$ cat config.mk
export PLATFORM = ihp-sg13g2
export DESIGN_NAME = im_boot_loader
export DESIGN_NICKNAME = d
export VERILOG_FILES = /design/src/rtl/im_boot_loader.sv
export SDC_FILE = /design/constraint.sdc
export NUM_CORES = 1
export LEC_CHECK = 0
export ABC_AREA = 1
export BUFFER_PORTS_ARGS = -buffer_cell sg13g2_buf_2
export CAP_MARGIN = 15
export CORE_UTILIZATION = 44
export CTS_CLUSTER_DIAMETER = 50
export DETAILED_ROUTE_END_ITERATION = 16
export HOLD_SLACK_MARGIN = 0.03
export PLACE_DENSITY = 0.77
export SLEW_MARGIN = 10
export SYNTH_ARGS = -nofsm -noshare
export SYNTH_HDL_FRONTEND = slang
export SYNTH_SLANG_ARGS = --single-unit
$ cat constraint.sdc
create_clock -name clk -period 2.3 [get_ports clk]
set_clock_uncertainty 0.15 [all_clocks]
set_input_delay 0.46 -clock clk [delete_from_list [all_inputs] [get_ports clk]]
set_output_delay 0.46 -clock clk [all_outputs]
set_load 0.05 [all_outputs]
$ cat src/rtl/im_boot_loader.sv
// Boot-time loader: streams 32-bit instruction words into a byte-wide instruction
// memory (big-endian, one byte per cycle), then releases the CPU and hands it the address port.
module im_boot_loader #(
  parameter int ADDR_W    = 8,
  parameter int MAX_WORDS = 64
) (
  input  logic              clk,
  input  logic              rstn,
  input  logic              start,
  input  logic              in_valid,
  input  logic [31:0]       in_data,
  input  logic              in_last,
  output logic              in_ready,
  input  logic [ADDR_W-1:0] pc,
  output logic [ADDR_W-1:0] mem_addr,
  output logic [7:0]        mem_wdata,
  output logic              mem_we,
  output logic              cpu_run,
  output logic              done,
  output logic              err,
  output logic [ADDR_W-2:0] words_loaded
);

  typedef enum logic [2:0] {
    IDLE      = 3'd0,
    WAIT_WORD = 3'd1,
    WR0       = 3'd2,
    WR1       = 3'd3,
    WR2       = 3'd4,
    WR3       = 3'd5,
    RUN       = 3'd6,
    ERR       = 3'd7
  } state_t;

  localparam logic [ADDR_W-2:0] MAX_CNT    = (ADDR_W-1)'(MAX_WORDS);
  localparam logic [ADDR_W-1:0] WORD_BYTES = ADDR_W'(4);

  state_t            state;
  logic [ADDR_W-1:0] ptr;
  logic [31:0]       word;
  logic              last;
  logic [ADDR_W-2:0] wl_inc;

  assign wl_inc = words_loaded + {{(ADDR_W-2){1'b0}}, 1'b1};

  // Load sequencer: start is honoured only between words (IDLE, RUN, ERR)
  always_ff @(posedge clk or negedge rstn) begin
    if (!rstn) begin
      state        <= IDLE;
      ptr          <= '0;
      word         <= 32'h0000_0000;
      last         <= 1'b0;
      words_loaded <= '0;
    end else begin
      case (state)
        IDLE, RUN, ERR: begin
          if (start) begin
            state        <= WAIT_WORD;
            ptr          <= '0;
            words_loaded <= '0;
          end else begin
            state <= state;
          end
        end
        WAIT_WORD: begin
          if (in_valid) begin
            word  <= in_data;
            last  <= in_last;
            state <= WR0;
          end else begin
            state <= WAIT_WORD;
          end
        end
        WR0: state <= WR1;
        WR1: state <= WR2;
        WR2: state <= WR3;
        WR3: begin
          ptr          <= ptr + WORD_BYTES;
          words_loaded <= wl_inc;
          if (last) begin
            state <= RUN;
          end else if (wl_inc == MAX_CNT) begin
            state <= ERR;
          end else begin
            state <= WAIT_WORD;
          end
        end
        default: state <= IDLE;
      endcase
    end
  end

  // Moore decode of handshake/status plus the address/data mux for the memory port
  always_comb begin
    in_ready  = 1'b0;
    mem_we    = 1'b0;
    cpu_run   = 1'b0;
    done      = 1'b0;
    err       = 1'b0;
    mem_addr  = ptr;
    mem_wdata = 8'h00;
    case (state)
      IDLE: begin
        mem_addr = ptr;
      end
      WAIT_WORD: begin
        in_ready = 1'b1;
      end
      WR0: begin
        mem_we    = 1'b1;
        mem_addr  = ptr;
        mem_wdata = word[31:24];
      end
      WR1: begin
        mem_we    = 1'b1;
        mem_addr  = ptr + ADDR_W'(1);
        mem_wdata = word[23:16];
      end
      WR2: begin
        mem_we    = 1'b1;
        mem_addr  = ptr + ADDR_W'(2);
        mem_wdata = word[15:8];
      end
      WR3: begin
        mem_we    = 1'b1;
        mem_addr  = ptr + ADDR_W'(3);
        mem_wdata = word[7:0];
      end
      RUN: begin
        cpu_run  = 1'b1;
        done     = 1'b1;
        mem_addr = pc;
      end
      ERR: begin
        err = 1'b1;
      end
      default: begin
        mem_addr = ptr;
      end
    endcase
  end

endmodule

==> metrics.txt <==
vias in the first global route=1978; grt ovf=0; Register Area=2400 um^2; setup ws final=0.244 ns; area of the die=18000 um^2; final core utilization=0.557; DP Wirelength=6670 um; run status=complete, no violations; Post-Syn Nets=284; Vert. Die Dim=134 um; max_cap viols=0; Clk Latency, worst-skew pair=0.22 ns; crit path time final=2.06 ns; Fin Hold WS=0.150 ns; Final Hold Viols=0; Peak VDD IR=0.00458 V; first-pass GRT wire length=12700 um; Peak Freq=486 MHz; CP max stage delay=0.37 ns; WP data arrival=1.45 ns; H-tree levels=3; final setup fails=0; post-CTS setup buffer count=0; average wire per standard cell=24.5 um; max-fanout violation count=0; Max-Slew Margin vs Limit=0.823; n_taps=0; Crit Path Class=reg2out; synth top area cells=dfrbpq_1 (56%), mux2_1 (14%), nand2_1 (7.9%); area added between synthesis and finish=19.9%; Seq cells post-synth=49; family with the most delay on the worst path=buffers and inverters; Root Buffer=buf_4; largest net degree at the start of global routing=9; post-synth top area cell=dfrbpq_1; Initial DRC Count=69; worst-path maximum fanout=8; synthesized area per cell=18.1 um^2; Residual DRC=0; Initial Utilization=0.465; n_diodes=0; Ports=73; Yosys top cell area share=0.555; WP data required=1.69 ns; Port Buffer Count=72; cell row count=25; mapped cell area=4320 um^2; CP Launch Type=flop; initial antenna violation count=0; Worst-Margin Slew=0.444 ns; reg-to-reg slack, setup=0.69 ns; Yosys warnings=1; CTS tree=built; maximum clock path buffer count=2; cts bufs inserted=9; slowest CP cell=nor3_1; CP Cell Sequence=inv_2 > nor3_1 > buf_1 > nand2_1 > o21ai_1 > buf_2; cells after synthesis=239; GPL Wtd Cong=0.506; WP buf/inv=3; # clock sinks=49; Core Area=9300 um^2; post-CTS sizing=0; worst slack at placement=0.470 ns; sequential element share of the synthesized area=0.555; Final Max Tran Viols=0; Clock Pin Slew Worst Setup and Hold Paths=0.05 ns; pwr dens=613 nW/um^2; final wirelength=8290 um; Die W=134 um; main flop type after synthesis=dfrbpq_1; vias=1894; Sum Neg Setup Slack=0 ns; Routed Antenna Nets=0; synth unique cells=23; crit end category=output pin; Pre-Repair DR Iteration Count=4; Final nets=378; Leak=0.286 uW; multi-input logic area=1690 um^2; gr usage total=0.0642; layout cell share with drive strength beyond 1=0.257; Fill cells=514; RSZ-0062 raised after global routing=false; Final period util=0.894; # hold bufs at CTS=0; HP Class=reg2reg; drt via density=5.60
==> through the flow <==
step | total power, uW | std cells | instance area [um^2]
6_report | 3180 | 338 | 5180
3_3_place_gp | 2840 | 322 | 5020
5_1_grt | 3340 | 338 | 5180
3_5_place_dp | 2870 | 322 | 5020
4_1_cts | 3210 | 338 | 5180
2_1_floorplan | 2560 | 239 | 4320
==> cell type report <==
class,count,area share
timing repair buffer,93,0.155
multi-input combinational,159,0.326
sequential,49,0.463
clock buffer,9,0.0252
inverter,21,0.0235
clock inverter,7,0.00735
==> kinds of logic after synthesis <==
family,share of synthesized area
and+or+nand+nor,0.192
DFF,0.555
muxes,0.139
buffers and inverters,0.0542
AOI/OAI and AO/OA,0.0595
==> path summary, 6_finish.rpt <==
kind / from / cells after the start / end
setup / recovery: state[2] / 6 / mem_addr[4]
hold / removal: ptr[7] / 2 / ptr[7]
setup reg to reg: state[1] / 10 / words_loaded[3]
hold reg to reg: ptr[7] / 2 / ptr[7]
max in group asynchronous: rstn / 3 / word[23]
min in group asynchronous: rstn / 1 / ptr[3]
==> Yosys cell counts, types with 3 or more instances <==
cell	instances
a21oi_1	3
a22oi_1	15
buf_1	3
buf_4	5
dfrbpq_1	49
inv_1	19
mux2_1	33
nand2_1	47
nand2b_1	4
nand3_1	26
nor2_1	11
nor3_1	5
o21ai_1	6
==> state kept, by name, indices dropped and copies added (netlist names) <==
| name | count |
|---|---|
| word | 32 |
| words_loaded | 7 |
| last | 1 |
| state | 3 |
| ptr | 6 |
==> layer usage <==
| layer | global-route usage | routed length (um) | share of wire |
|---|---|---|---|
| Metal2 | 0.171 | 4750 | 0.57 |
| Metal3 | 0.0946 | 3390 | 0.41 |
| Metal4 | 0 | 147 | 0.018 |
| Metal5 | 0 | 0 | 0 |
==> power breakdown <==
part	switching, uW	internal (uW)	total [uW]
Clock	188	153	341
Combinational	646	435	1080
Sequential	135	1620	1760
Total	969	2210	3180
==> layout by cell type, fill, tap and decap left out <==
cell type / instances
nand2_2: 2
nor2_1: 11
mux2_1: 33
nand2b_1: 4
nor3_1: 5
buf_4: 9
nand3_1: 26
a21oi_1: 3
nor3_2: 1
nor2b_1: 1
a21o_1: 1
buf_1: 21
buf_2: 72
o21ai_1: 6
nand2_1: 47
a22oi_1: 15
inv_1: 26
dfrbpq_1: 49
nor2_2: 1
nand4_1: 2
inv_2: 1
nand3b_1: 1
inv_4: 1
==> tightest hold or removal path, stage by stage, from the launching register on <==
cell,delay (ns)
dfrbpq_1,0.19
nand3_1,0.04
nand2_1,0.04
(Power assumes the default switching activity.)
